[config.mk]
export PLATFORM = ihp-sg13g2
export DESIGN_NAME = bin_to_bcd_seq
export DESIGN_NICKNAME = d
export VERILOG_FILES = /design/src/rtl/bin_to_bcd_seq.sv
export SDC_FILE = /design/constraint.sdc
export NUM_CORES = 1
export LEC_CHECK = 0
export BUFFER_PORTS_ARGS = -buffer_cell sg13g2_buf_2
export CORE_MARGIN = 20
export CORE_UTILIZATION = 58
export DETAILED_ROUTE_END_ITERATION = 6
export PLACE_DENSITY = 0.84
export SETUP_SLACK_MARGIN = 0.05
export SLEW_MARGIN = 20
export SYNTH_ARGS = -nofsm -noshare
export SYNTH_HDL_FRONTEND = slang
export SYNTH_SLANG_ARGS = --single-unit
[constraint.sdc]
create_clock -name clock -period 1.1 [get_ports clock]
set_input_delay 0.055 -clock clock [delete_from_list [all_inputs] [get_ports clock]]
set_output_delay 0.055 -clock clock [all_outputs]
set_load 0.005 [all_outputs]
[src/rtl/bin_to_bcd_seq.sv]
// Sequential binary-to-BCD converter (double dabble, one bit per cycle).
// Accepts a BIN_W-bit unsigned operand and produces a packed 8-digit BCD
// result plus an overflow flag for values above 99,999,999.
// Optional build macro BCD_OVERFLOW_SAT_EN: when defined, an overflowing
// result saturates to 32'h9999_9999; otherwise the low 8 digits are kept.
`timescale 1ns/1ps

module bin_to_bcd_seq #(
  parameter int unsigned BIN_W = 27
) (
  input  logic             clock,
  input  logic             reset,
  input  logic             start,
  input  logic [BIN_W-1:0] bin_in,
  output logic [31:0]      bcd_out,
  output logic             busy,
  output logic             done,
  output logic             overflow
);

  localparam int unsigned CntW = $clog2(BIN_W + 1);

  typedef enum logic [1:0] {StIdle, StShift, StFinish} state_e;

  state_e           state_q, state_d;
  logic [35:0]      acc_q, acc_d;
  logic [31:0]      acc_adj;
  logic [BIN_W-1:0] opd_q, opd_d;
  logic [CntW-1:0]  cnt_q, cnt_d;
  logic [31:0]      bcd_q, bcd_d;
  logic             ovf_q, ovf_d;
  logic             done_q, done_d;
  logic             load, step, finish;

  // State register and datapath registers, synchronous reset.
  always_ff @(posedge clock) begin
    if (reset) begin
      state_q <= StIdle;
      acc_q   <= '0;
      opd_q   <= '0;
      cnt_q   <= '0;
      bcd_q   <= '0;
      ovf_q   <= 1'b0;
      done_q  <= 1'b0;
    end else begin
      state_q <= state_d;
      acc_q   <= acc_d;
      opd_q   <= opd_d;
      cnt_q   <= cnt_d;
      bcd_q   <= bcd_d;
      ovf_q   <= ovf_d;
      done_q  <= done_d;
    end
  end

  // Next-state logic.
  always_comb begin
    state_d = state_q;
    unique case (state_q)
      StIdle:   if (start) state_d = StShift;
      StShift:  if (cnt_d == '0) state_d = StFinish;
      StFinish: state_d = StIdle;
      default:  state_d = StIdle;
    endcase
  end

  // Output and strobe decode from the current state.
  always_comb begin
    load   = (state_q == StIdle) && start;
    step   = (state_q == StShift);
    finish = (state_q == StFinish);
    busy   = (state_q != StIdle);
  end

  // Add-3 correction on the low eight digits. The operand is below 2^27 < 10^9,
  // so the ninth digit never reaches 5 and needs no correction.
  always_comb begin
    acc_adj = acc_q[31:0];
    for (int i = 0; i < 8; i++) begin
      if (acc_q[4*i +: 4] >= 4'd5) acc_adj[4*i +: 4] = acc_q[4*i +: 4] + 4'd3;
    end
  end

  // Datapath next-state: load on accept, one dabble step per SHIFT cycle,
  // publish the result in FINISH (done/bcd_out become visible on that edge).
  always_comb begin
    acc_d  = acc_q;
    opd_d  = opd_q;
    cnt_d  = cnt_q;
    bcd_d  = bcd_q;
    ovf_d  = ovf_q;
    done_d = 1'b0;
    if (load) begin
      opd_d = bin_in;
      acc_d = '0;
      cnt_d = CntW'(BIN_W);
    end
    if (step) begin
      acc_d = {acc_q[34:32], acc_adj, opd_q[BIN_W-1]};
      opd_d = {opd_q[BIN_W-2:0], 1'b0};
      cnt_d = cnt_q - CntW'(1);
    end
    if (finish) begin
      ovf_d  = |acc_q[35:32];
      done_d = 1'b1;
`ifdef BCD_OVERFLOW_SAT_EN
      bcd_d  = (|acc_q[35:32]) ? 32'h9999_9999 : acc_q[31:0];
`else
      bcd_d  = acc_q[31:0];
`endif
    end
  end

  assign bcd_out  = bcd_q;
  assign done     = done_q;
  assign overflow = ovf_q;

endmodule

== Word-level counts from Yosys, hierarchy flattened ==
Cells that the tools add are included.

* Register bits: 104
* Bits of input ports: 30
* Word-level logic and storage cells: 55

* Add/sub/neg operators: 9
* Order comparisons: 8
* Equal/unequal tests: 4
* Muxes and demuxes: 18
* Reductions and logical operators: 8

{| class="wikitable"
|+ Operators by type and width
! kind !! number
|-
| two-way mux 36 bit || 2
|-
| two-way mux 27 bit || 2
|-
| adder 4 x 2 -> 4 bit, second input constant || 8
|-
| >= comparator 4 x 3 -> 1 bit, second input constant || 8
|-
| two-way mux 4 bit || 8
|-
| two-way mux 5 bit || 2
|-
| zero test 5 bit || 1
|-
| subtractor 5 x 1 -> 5 bit, second input constant || 1
|-
| two-way mux 2 bit || 2
|-
| one-hot mux 2 bit (2 select lines) || 1
|-
| nonzero test 2 bit || 2
|-
| OR reduction 4 bit || 1
|-
| == test 2 x 1 -> 1 bit, second input constant || 1
|-
| == test 2 bit, second input constant || 1
|-
| zero test 2 bit || 1
|-
| inequality test 2 x 1 -> 1 bit, second input constant || 1
|-
| inequality test 2 bit, second input constant || 1
|-
| AND reduction 2 bit || 1
|-
| OR reduction 2 bit || 1
|-
| logical AND 1 bit || 1
|-
| two-way mux 1 bit || 1
|}

== Depth between registers and ports, before layout ==
Gate-level depths: netlist of the first run.

* Depth after elaboration: 7
* Mapped depth: 7
* Mapped depth without buffers: 4

== Least setup slack after synthesis of the first run ==
Ideal clock, no wire load.

* Kind: flip-flop to flip-flop
* Start point: register state_q[0]
* End point: register state_q[1]
* Library setup time: 0.117 ns
* Arrival: 0.847 ns
* Required time: 0.983 ns
* Path slack: 0.136 ns
* Cell stages (with the launch flop): 7
* Buffers on the path: 2
* Clock period less this slack: 0.964 ns
* Path through: dfrbpq_1 > buf_16 > nor2b_2 > buf_8 > nand3_1 > a221oi_1 > and2_1

* Word-level cells in the longest chain between the ends: 7
* Elaborated cells between the ends (all ways): 10

{| class="wikitable"
|+ Ends and longest elaborated chain
! what !! RTL line !! RTL
|-
| start: declaration || 25 || <nowiki>state_e state_q, state_d;</nowiki>
|-
| start signal: assignment || 38 || <nowiki>state_q <= StIdle;</nowiki>
|-
| start signal: assignment || 46 || <nowiki>state_q <= state_d;</nowiki>
|-
| zero test 2 bit || 59, 69 ||
|-
| logical AND 1 bit || 69 || <nowiki>load = (state_q == StIdle) && start;</nowiki>
|-
| two-way mux 5 bit || 93 || <nowiki>if (load) begin</nowiki>
|-
| two-way mux 5 bit || 98 || <nowiki>if (step) begin</nowiki>
|-
| zero test 5 bit || 61 || <nowiki>StShift: if (cnt_d == '0) state_d = StFinish;</nowiki>
|-
| inequality test 2 x 1 -> 1 bit (no source line) || n/a ||
|-
| AND reduction 2 bit (no source line) || n/a ||
|}

Several ways; a longest one is shown, not always the timed one.
A chain may end at the register's enable or synchronous reset.

== Worst setup path in the final report of the first run ==
* Start point: register state_q[1]
* End point: register acc_q[21]

* Word-level cells in the longest chain between the ends: 3
* Elaborated cells between the ends (all ways): 5

{| class="wikitable"
|+ Ends and longest elaborated chain
! what !! RTL line !! RTL
|-
| zero test 2 bit || 69 ||
|-
| logical AND 1 bit || 69 ||
|-
| nonzero test 2 bit (no source line) || n/a ||
|-
| end signal: assignment || 39 || <nowiki>acc_q <= '0;</nowiki>
|-
| end signal: assignment || 47 || <nowiki>acc_q <= acc_d;</nowiki>
|-
| end: declaration || 26 || <nowiki>logic [35:0] acc_q, acc_d;</nowiki>
|}

Several ways; a longest one is shown, not always the timed one.

==> results by group, run 1 <==
Synth
  – Yosys reg bits: 104
  – Synth Warn #: 1
  – Share of the yosys chip area belonging to registers: 0.521
  – Yosys cell types: 29
  – Yosys top cell area share: 0.521
  – Largest area contributor in the netlist: dfrbpq_1
  – Top cells by area, synth: dfrbpq_1 52%, o21ai_1 9.0%, a21oi_1 8.4%
  – Post-Synthesis Cells: 633
  – Mean area per synthesized cell: 15.4 um2
  – Area of the mapped netlist: 0.00978 mm2

Routing
  – Drt first pass iters: 4
  – Vias per cell: 5.64
  – DR vias: 4832
  – Routed WL: 18.4 mm
  – DR WL/cell: 21.5 um
  – DRT antenna net count: 0
  – DR DRC count: 0
  – DR iter-0 viols: 303

Global route
  – Grt Metal3 use: 0.119
  – Initial antenna violation count: 0
  – GRT overflow: 0
  – First-pass GRT wire length: 29.3 mm
  – Vias in the first global route: 4741
  – GRT Metal4 Usage: 0.00415
  – Largest net degree at the start of global routing: 17
  – Global Route Metal2 Usage: 0.241
  – Gr busiest metal: Metal2
  – Total GRT Usage: 0.0871

Clock network
  – CTS tree: done
  – Total CTS buffers: 17
  – H-tree levels: 4
  – Clock sink count: 104
  – Deepest clock path buffer count: 2
  – Skew-Pair Late Insertion Delay: 340 ps
  – Root Driver: buf_4
  – Clock Pin Slew Worst Setup and Hold Paths: 40 ps

STA
  – Setup slack after layout: 103 ps
  – Final Max Tran Viols: 0
  – Crit share post-route: 0.906
  – Slew margin rel.: 0.920
  – Highest Clock Rate: 1.00 GHz
  – Unrepaired setup endpoints after global routing: yes
  – Tmin final: 997 ps
  – Setup_tns: 0 ps
  – # setup viols final: 0
  – Worst-margin pin slew: 199 ps
  – Final Skew: 7.88 ps
  – Max-fanout violation count: 1
  – Final Hold Fails: 0

Cells and area
  – Nets@finish: 880
  – Share of layout cells above drive strength 1: 0.139
  – Finished Core Util: 0.743
  – ANT cells: 0
  – Design area: 0.0120 mm2
  – Layout area overhead: 22.9%

Die
  – Well Taps: 0
  – Number of I/O pins: 65
  – Starting Density: 0.605
  – Die W: 170 um
  – Die area: 0.0288 mm2
  – Die Ht: 170 um
  – Site Rows: 33
  – Core area: 0.0162 mm2

Placed design
  – Placement Cell Area: 0.0111 mm2
  – Routability cong.: 0.517
  – Dpl ws: -23.3 ps
  – Detailed Place HPWL: 13.4 mm
  – # port buffers: 64

Critical path
  – Max FO, Critical Path: 6
  – Worst Setup Start Kind: flip-flop
  – Critical path arrival: 1210 ps
  – CP Data Required Time: 1320 ps
  – Crit end category: flip-flop
  – Crit Path Class: flip-flop to flip-flop

Run status
  – Outcome: complete, but fails checks
  – Violated checks: fanout limit

Power
  – Max VDD drop: 17.3 mV
  – PD cells: 675 mW/mm2
  – Total Power: 8.12 mW
  – LEAKAGE: 330 nW

Job
  – MaxCap Viol Count: 0

Hold path
  – Min-delay worst type: input port to flip-flop
placed cells by master (no fill, tap or decap), drive strengths merged:
cell,count
buf,152
dfrbpq,104
nor2b,3
nand2,99
dlygate4sd3,27
a21o,2
tiehi,104
nand3,1
nand2b,36
a21oi,91
mux2,2
o21ai,97
inv,42
nor4,9
or2,9
or3,3
a221oi,2
nor2,33
xor2,8
nor3,3
a22oi,27
and2,2
final cells by class:
type,count,area [um2]
multi-input cells,427,3850
fillers,745,4150
repair buffers,162,1690
flip-flops and latches,104,5100
clock inverters,8,43.5
tie cells,104,755
clock buffers,17,392
inverters,34,185
cell usage after synthesis, drive strengths merged:
| library cell | count |
|---|---|
| dfrbpq | 104 |
| nor2 | 33 |
| nor3 | 3 |
| nand2b | 36 |
| a22oi | 27 |
| and2 | 2 |
| o21ai | 97 |
| a21oi | 91 |
| tiehi | 1 |
| xor2 | 8 |
| nor2b | 3 |
| a221oi | 2 |
| buf | 67 |
| or2 | 9 |
| or3 | 3 |
| mux2 | 2 |
| a21o | 2 |
| nand2 | 99 |
| inv | 34 |
| nand3 | 1 |
| nor4 | 9 |
flip-flops by register name, indices dropped and copies added, names as in the netlist:
| register | count |
|---|---|
| acc_q | 36 |
| bcd_out | 32 |
| cnt_q | 5 |
| done | 1 |
| opd_q | 27 |
| overflow | 1 |
| state_q | 2 |
timing repair:
action | in CTS | in global routing
resized for setup | 2 | 10
hold endpoints to repair | 26 | 1
hold buffers | 26 | 1
endpoints found under the setup margin | 11 | 40
setup buffers | 2 | 2
worst max-delay path: stages, from the launching register on:
cell	delay, ps
dfrbpq_1	210
inv_1	120
nand2_1	190
buf_1	200
a22oi_1	120
nor2_1	40
cell families (layout without fill, tap and decap cells):
logic type	count (synthesis)	count (layout)	synth area share
DFF	104	104	0.521
xor gates and xnor gates	8	8	0.0119
muxes	2	2	0.00371
AOI/OAI and AO/OA	219	219	0.211
other	1	104	0.000742
buffers and inverters	101	221	0.0883
and+or+nand+nor	198	198	0.164
path summary, 6_finish.rpt:
check / start / to / slack, ps / depth (start not counted)
max: state_q[1] / acc_q[21] / 100 / 5
max reg2reg: state_q[1] / acc_q[21] / 100 / 5
min: reset / bcd_out[2] / 30 / 3
min reg2reg: bcd_out[21] / bcd_out[21] / 300 / 2
layer usage:
| layer | wire [um] | up-vias |
|---|---|---|
| Metal4 | 930 | 0 |
| Metal2 | 10200 | 2138 |
| Metal5 | 0 | - |
| Metal3 | 7240 | 163 |
| Metal1 | - | 2531 |
per-stage QoR:
stage                     instances  hold slack [ps]
after floorplan                 736              210
after global placement          800              278
after detailed placement        800              278
after CTS                       853             1.25
after global routing            856             21.7
final                           856             30.5
report_power, final:
group / switching, mW / internal [mW]
sequential: 0.0891 / 5.30
combinational: 0.388 / 0.295
clock: 0.925 / 1.12
(Power assumes the default switching activity.)
==> run 2, diff against run 1 <==
--- a/constraint.sdc
+++ b/constraint.sdc
@@ -3,2 +3,2 @@
 set_output_delay 0.055 -clock clock [all_outputs]
-set_load 0.005 [all_outputs]
+set_load 0.05 [all_outputs]
==> run 2 against run 1 <==
Net effect: the flow still finishes with violations (fanout limit); maximum frequency decreased by 1.8%; worst setup slack worse by 19 ps; non-clock buffer count fell by 1; final area hardly changed; clock power barely moved; die area stayed put; combinational power rose by 2%; critical path depth rose by 1; clock skew barely moved; critical endpoint is now acc_q[15]; largest cell class unchanged.
==> results by group, run 2 (synthesized netlist as in run 1, its figures left out) <==
Cells and area
  – Design area: 0.0120 mm2 (about the same)
  – Fillcell total: 744 (-0.13%)
  – Top reg by flops: acc_q
  – Most frequent cells in the layout: 104 x tiehi, 103 x dfrbpq_1, 98 x nand2_1, 97 x o21ai_1, 90 x a21oi_1
  – Layout area overhead: 23.0% (about the same)
  – Nets@finish: 879 (-0.11%)
  – Largest register FFs: 36 (unchanged)
  – Finished Core Util: 0.744 (about the same)
  – ANT cells: 0 (unchanged)
  – Share of layout cells above drive strength 1: 0.142 (+0.00250)
  – Commonest non-fill, non-tap cell in the layout: tiehi

Global route
  – First-pass GRT wire length: 29.2 mm (-0.34%)
  – Vias in the first global route: 4733 (-0.17%)
  – GRT overflow: 0 (unchanged)
  – Total GRT Usage: 0.0868 (-0.000277)
  – Largest net degree at the start of global routing: 17 (unchanged)
  – Initial antenna violation count: 0 (unchanged)

Power
  – Max VDD drop: 6.41 mV (-63%)
  – Combinational power share: 0.085 (about the same)
  – Clk pwr share: 0.251 (about the same)
  – Psw: 1.40 mW (about the same)
  – PD cells: 675 mW/mm2 (about the same)
  – Sw Ratio: 0.173 (about the same)
  – LEAKAGE: 329 nW (-0.17%)
  – Sequential share of power: 0.664 (about the same)
  – P_int: 6.71 mW (about the same)
  – Total Power: 8.12 mW (about the same)

STA
  – Setup slack after layout: 85.0 ps (-18.5 ps)
  – Final Hold Fails: 0 (unchanged)
  – Max-fanout violation count: 1 (unchanged)
  – Final Max Tran Viols: 0 (unchanged)
  – Slew margin rel.: 0.918 (-0.00237)
  – Tmin final: 1020 ps (+18.5 ps)
  – Final Skew: 7.77 ps (-0.113 ps)
  – Crit share post-route: 0.923 (+0.0168)
  – # setup viols final: 0 (unchanged)
  – Worst-margin pin slew: 205 ps (+5.95 ps)
  – Unrepaired setup endpoints after global routing: yes
  – Highest Clock Rate: 0.985 GHz (-1.8%)

Hold path
  – Hold Crit Start: reset
  – Hold Crit Depth: 3 (unchanged)
  – Worst hold endpoint: bcd_out[2]
  – Min-delay worst type: input port to flip-flop

Critical path
  – Crit Reg-Reg Endpoint: acc_q[15]
  – Crit Path Class: flip-flop to flip-flop
  – CP Data Required Time: 1310 ps (about the same)
  – Crit end category: flip-flop
  – Critical path arrival: 1220 ps (about the same)
  – Setup crit start: state_q[1]
  – R2r setup slk: 80 ps (-20 ps)
  – Max FO, Critical Path: 6 (unchanged)
  – Worst Setup Start Kind: flip-flop
  – Reg2reg start: state_q[1]
  – Worst Reg2Reg Path Length in Cells: 6 (+1)

Routing
  – DR iter-0 viols: 325 (+7.3%)
  – DR DRC count: 0 (unchanged)
  – DR vias: 4824 (-0.17%)
  – Routed WL: 18.4 mm (about the same)
  – Drt first pass iters: 6 (+2)
  – DRT antenna net count: 0 (unchanged)
  – Vias per cell: 5.64 (about the same)
  – DR WL/cell: 21.5 um (+0.11%)

Clock network
  – Clock sink count: 104 (unchanged)
  – Deepest clock path buffer count: 2 (unchanged)
  – Total CTS buffers: 17 (unchanged)
  – H-tree levels: 4 (unchanged)
  – Skew-Pair Late Insertion Delay: 340 ps (about the same)
  – Root Driver: buf_4
  – CTS tree: done
  – Clock Pin Slew Worst Setup and Hold Paths: 40 ps (about the same)

Die
  – Die W: 170 um (unchanged)
  – Die area: 0.0288 mm2 (unchanged)
  – Site Rows: 33 (unchanged)
  – Starting Density: 0.605 (unchanged)
  – Well Taps: 0 (unchanged)
  – Die Ht: 170 um (unchanged)
  – Core area: 0.0162 mm2 (unchanged)
  – Number of I/O pins: 65 (unchanged)

Placed design
  – Routability cong.: 0.517 (unchanged)
  – Detailed Place HPWL: 13.4 mm (unchanged)
  – Dpl ws: -23.3 ps (unchanged)
  – # port buffers: 64 (unchanged)
  – Placement Cell Area: 0.0111 mm2 (unchanged)

Run status
  – Violated checks: fanout limit
  – Outcome: complete, but fails checks

Job
  – MaxCap Viol Count: 0 (unchanged)
## run 2: cell count changes in the layout (fill, tap and decap cells not counted)
cell    delta
inv_2      +1
nor4_2     +1
buf_2      -1
buf_1      -1
buf_4      +1
nor4_1     -1
inv_1      -1
## run 2: worst max-delay path by stage
stage | end | slack [ps]
after global routing | acc_q[23] | 40
final | acc_q[15] | 80
after detailed placement | acc_q[7] | -20
after floorplan | state_q[1] | 140
after CTS | acc_q[7] | 50
after global placement | opd_q[11] | 100
## run 2: layout make-up
class / count / area (um2) / area share
multi-input cells: 427 / 3860 / 0.321
inverters: 34 / 187 / 0.0155
tie cells: 104 / 755 / 0.0627
repair buffers: 161 / 1690 / 0.141
clock inverters: 8 / 43.5 / 0.00362
flip-flops and latches: 104 / 5100 / 0.424
clock buffers: 17 / 392 / 0.0326
## run 2: worst max-delay path, stage by stage (launching register included)
cell and delay (ps):
dfrbpq_1 210, nand2b_2 150, buf_1 100, buf_4 110, nor4_1 170, o21ai_1 90, o21ai_1 50
## run 2: what timing repair did
| action | in CTS | in global routing |
|---|---|---|
| endpoints found under the setup margin | 12 | 38 |
| endpoints found under the hold margin | 26 | 1 |
| hold buffers | 26 | 1 |
| resized for setup | 3 | 12 |
| setup buffers | 2 | 1 |
## run 2: metrics by stage
stage,TNS (ps),cells,hold WS (ps)
2_1_floorplan,0,736,244
3_3_place_gp,0,800,284
3_5_place_dp,-23.3,800,290
4_1_cts,0,853,1.25
5_1_grt,0,855,21.7
6_report,0,855,30.3
## run 2: power by group through the flow
stage | clock network, mW | registers, mW | logic, mW
2_1_floorplan | 0 | 5.41 | 0.467
3_3_place_gp | 0 | 5.43 | 0.574
3_5_place_dp | 0 | 5.44 | 0.597
4_1_cts | 2.08 | 5.38 | 0.663
5_1_grt | 2.21 | 5.40 | 0.766
6_report | 2.04 | 5.39 | 0.694
## run 2: routing by layer
layer / up-vias / GRT usage / routed length [um]
Metal5: - / 0 / 10
Metal4: 2 / 0.00494 / 967
Metal3: 179 / 0.118 / 7190
Metal2: 2115 / 0.240 / 10200
Metal1: 2528 / - / -
==> run 3, diff against run 2 <==
- GPL_TIMING_DRIVEN: default -> 0
==> run 3 against run 2 <==
Net effect: the run ends with fanout limit, setup timing unresolved; routed wire length is 22% higher; sequential power hardly changed; largest cell class unchanged; cell count is 7.3% higher.
==> results by group, run 3 (synthesized netlist as in run 1, its figures left out) <==
STA
  – Slew margin rel.: 0.904 (-0.0141)
  – Highest Clock Rate: 0.896 GHz (-9.1%)
  – Tmin final: 1120 ps (+101 ps)
  – Final Skew: 3.62 ps (-4.14 ps)
  – Setup slack after layout: -16.4 ps (-101 ps)
  – Final Hold Fails: 0 (unchanged)
  – Worst hold slack: 75.1 ps (+44.8 ps)
  – # setup viols final: 3 (+3)
  – Worst-margin pin slew: 241 ps (+35.5 ps)
  – Max-fanout violation count: 1 (unchanged)
  – Crit share post-route: 1.01 (+0.0922)
  – Unrepaired setup endpoints after global routing: yes
  – Final Max Tran Viols: 0 (unchanged)

Routing
  – DR vias: 5358 (+11%)
  – Drt first pass iters: 4 (-2)
  – WL Metal2: 12.5 mm (+23%)
  – DR WL Metal4: 1.54 mm (+59%)
  – Vias per cell: 5.84 (+3.6%)
  – DRT antenna net count: 0 (unchanged)
  – Routed wl Metal3: 8.31 mm (+16%)
  – Routed WL: 22.4 mm (+22%)
  – DR iter-0 viols: 420 (+29%)
  – DR WL/cell: 24.4 um (+14%)
  – DR DRC count: 0 (unchanged)

Critical path
  – CP Data Required Time: 1300 ps (about the same)
  – Critical path arrival: 1320 ps (+100 ps)
  – Crit end category: flip-flop
  – Worst Setup Start Kind: flip-flop
  – Max FO, Critical Path: 8 (+2)
  – Crit Path Class: flip-flop to flip-flop

Global route
  – GRT overflow: 0 (unchanged)
  – Initial antenna violation count: 0 (unchanged)
  – Total GRT Usage: 0.101 (+0.0139)
  – First-pass GRT wire length: 33.2 mm (+13%)
  – Vias in the first global route: 4960 (+4.8%)
  – Largest net degree at the start of global routing: 17 (unchanged)

Cells and area
  – Layout area overhead: 36.9%
  – Share of layout cells above drive strength 1: 0.190 (+0.0482)
  – ANT cells: 0 (unchanged)
  – Fillcell total: 564 (-24%)
  – Largest register FFs: 36 (unchanged)
  – Top reg by flops: acc_q
  – Most frequent cells in the layout: 104 x tiehi, 102 x dfrbpq_1, 97 x o21ai_1, 89 x nand2_1, 84 x a21oi_1
  – Nets@finish: 941 (+7.1%)
  – Finished Core Util: 0.828 (+0.0842)
  – Commonest non-fill, non-tap cell in the layout: tiehi

Die
  – Die Ht: 170 um (unchanged)
  – Site Rows: 33 (unchanged)
  – Die area: 0.0288 mm2 (unchanged)
  – Die W: 170 um (unchanged)
  – Core area: 0.0162 mm2 (unchanged)
  – Number of I/O pins: 65 (unchanged)
  – Starting Density: 0.605 (unchanged)
  – Well Taps: 0 (unchanged)

Placed design
  – # port buffers: 64 (unchanged)
  – Routability cong.: 0.515 (-0.48%)
  – Detailed Place HPWL: 14.9 mm (+11%)

Clock network
  – Clock Pin Slew Worst Setup and Hold Paths: 40 ps (about the same)
  – Deepest clock path buffer count: 2 (unchanged)
  – Skew-Pair Late Insertion Delay: 340 ps (about the same)
  – H-tree levels: 4 (unchanged)
  – Clock sink count: 104 (unchanged)
  – Root Driver: buf_4
  – CTS tree: done
  – Total CTS buffers: 17 (unchanged)

Job
  – MaxCap Viol Count: 0 (unchanged)

Hold path
  – Min-delay worst type: input port to flip-flop

Run status
  – Outcome: complete, but fails checks
  – Violated checks: fanout limit, setup timing

Power
  – Max VDD drop: 8.66 mV (+35%)
  – PD cells: 639 mW/mm2 (-5.3%)
  – LEAKAGE: 295 nW (-10%)
==> run 3: area by class of cell <==
class,count,area (um2),area share
flip-flops and latches,104,5100,0.381
multi-input cells,427,3940,0.294
repair buffers,158,2100,0.157
plain buffers,65,865,0.0646
tie cells,104,755,0.0564
clock buffers,17,392,0.0293
inverters,34,200,0.0149
clock inverters,8,43.5,0.00325
==> run 3: stage by stage <==
stage	TNS (ps)	std cells	setup slack, ps	area (um2)	power (mW)
4_1_cts	-26.5	903	-26.5	13000	8.45
2_1_floorplan	0	736	136	10500	5.88
3_3_place_gp	0	800	57.0	11100	6.03
3_5_place_dp	-24240	839	-504	11400	6.11
6_report	-29.7	917	-16.4	13400	8.56
5_1_grt	-810	917	-62.2	13400	8.80
==> run 3: where the power goes <==
part           internal (mW)  switching (mW)
clock network           1.12           0.951
logic                  0.586           0.517
registers               5.30          0.0860
==> run 3: worst paths after layout <==
check	slack, ps	start	cells after the start	endpoint
setup / recovery	-20	state_q[0]	8	acc_q[25]
hold / removal	80	reset	5	acc_q[28]
setup reg to reg	-20	state_q[0]	8	acc_q[25]
hold reg to reg	300	bcd_out[31]	2	bcd_out[31]
==> run 3: what timing repair did <==
action	in CTS	in global routing
gates resized for setup	86	52
setup endpoints to repair	100	91
setup buffers	14	16
hold buffers	26	1
pin swaps	7	32
hold endpoints to repair	26	1
==> run 3: per-layer routing <==
metal | GRT usage | part of all wire
Metal5 | 0 | 0.00054
Metal4 | 0.000319 | 0.069
Metal3 | 0.132 | 0.37
Metal2 | 0.291 | 0.56
==> run 3: worst max-delay path, cell delays in order, from the launching register on <==
cell	delay, ps
dfrbpq_2	210
buf_16	80
nor2b_2	140
buf_1	100
nand2b_1	80
buf_8	110
buf_16	80
buf_16	70
o21ai_1	100
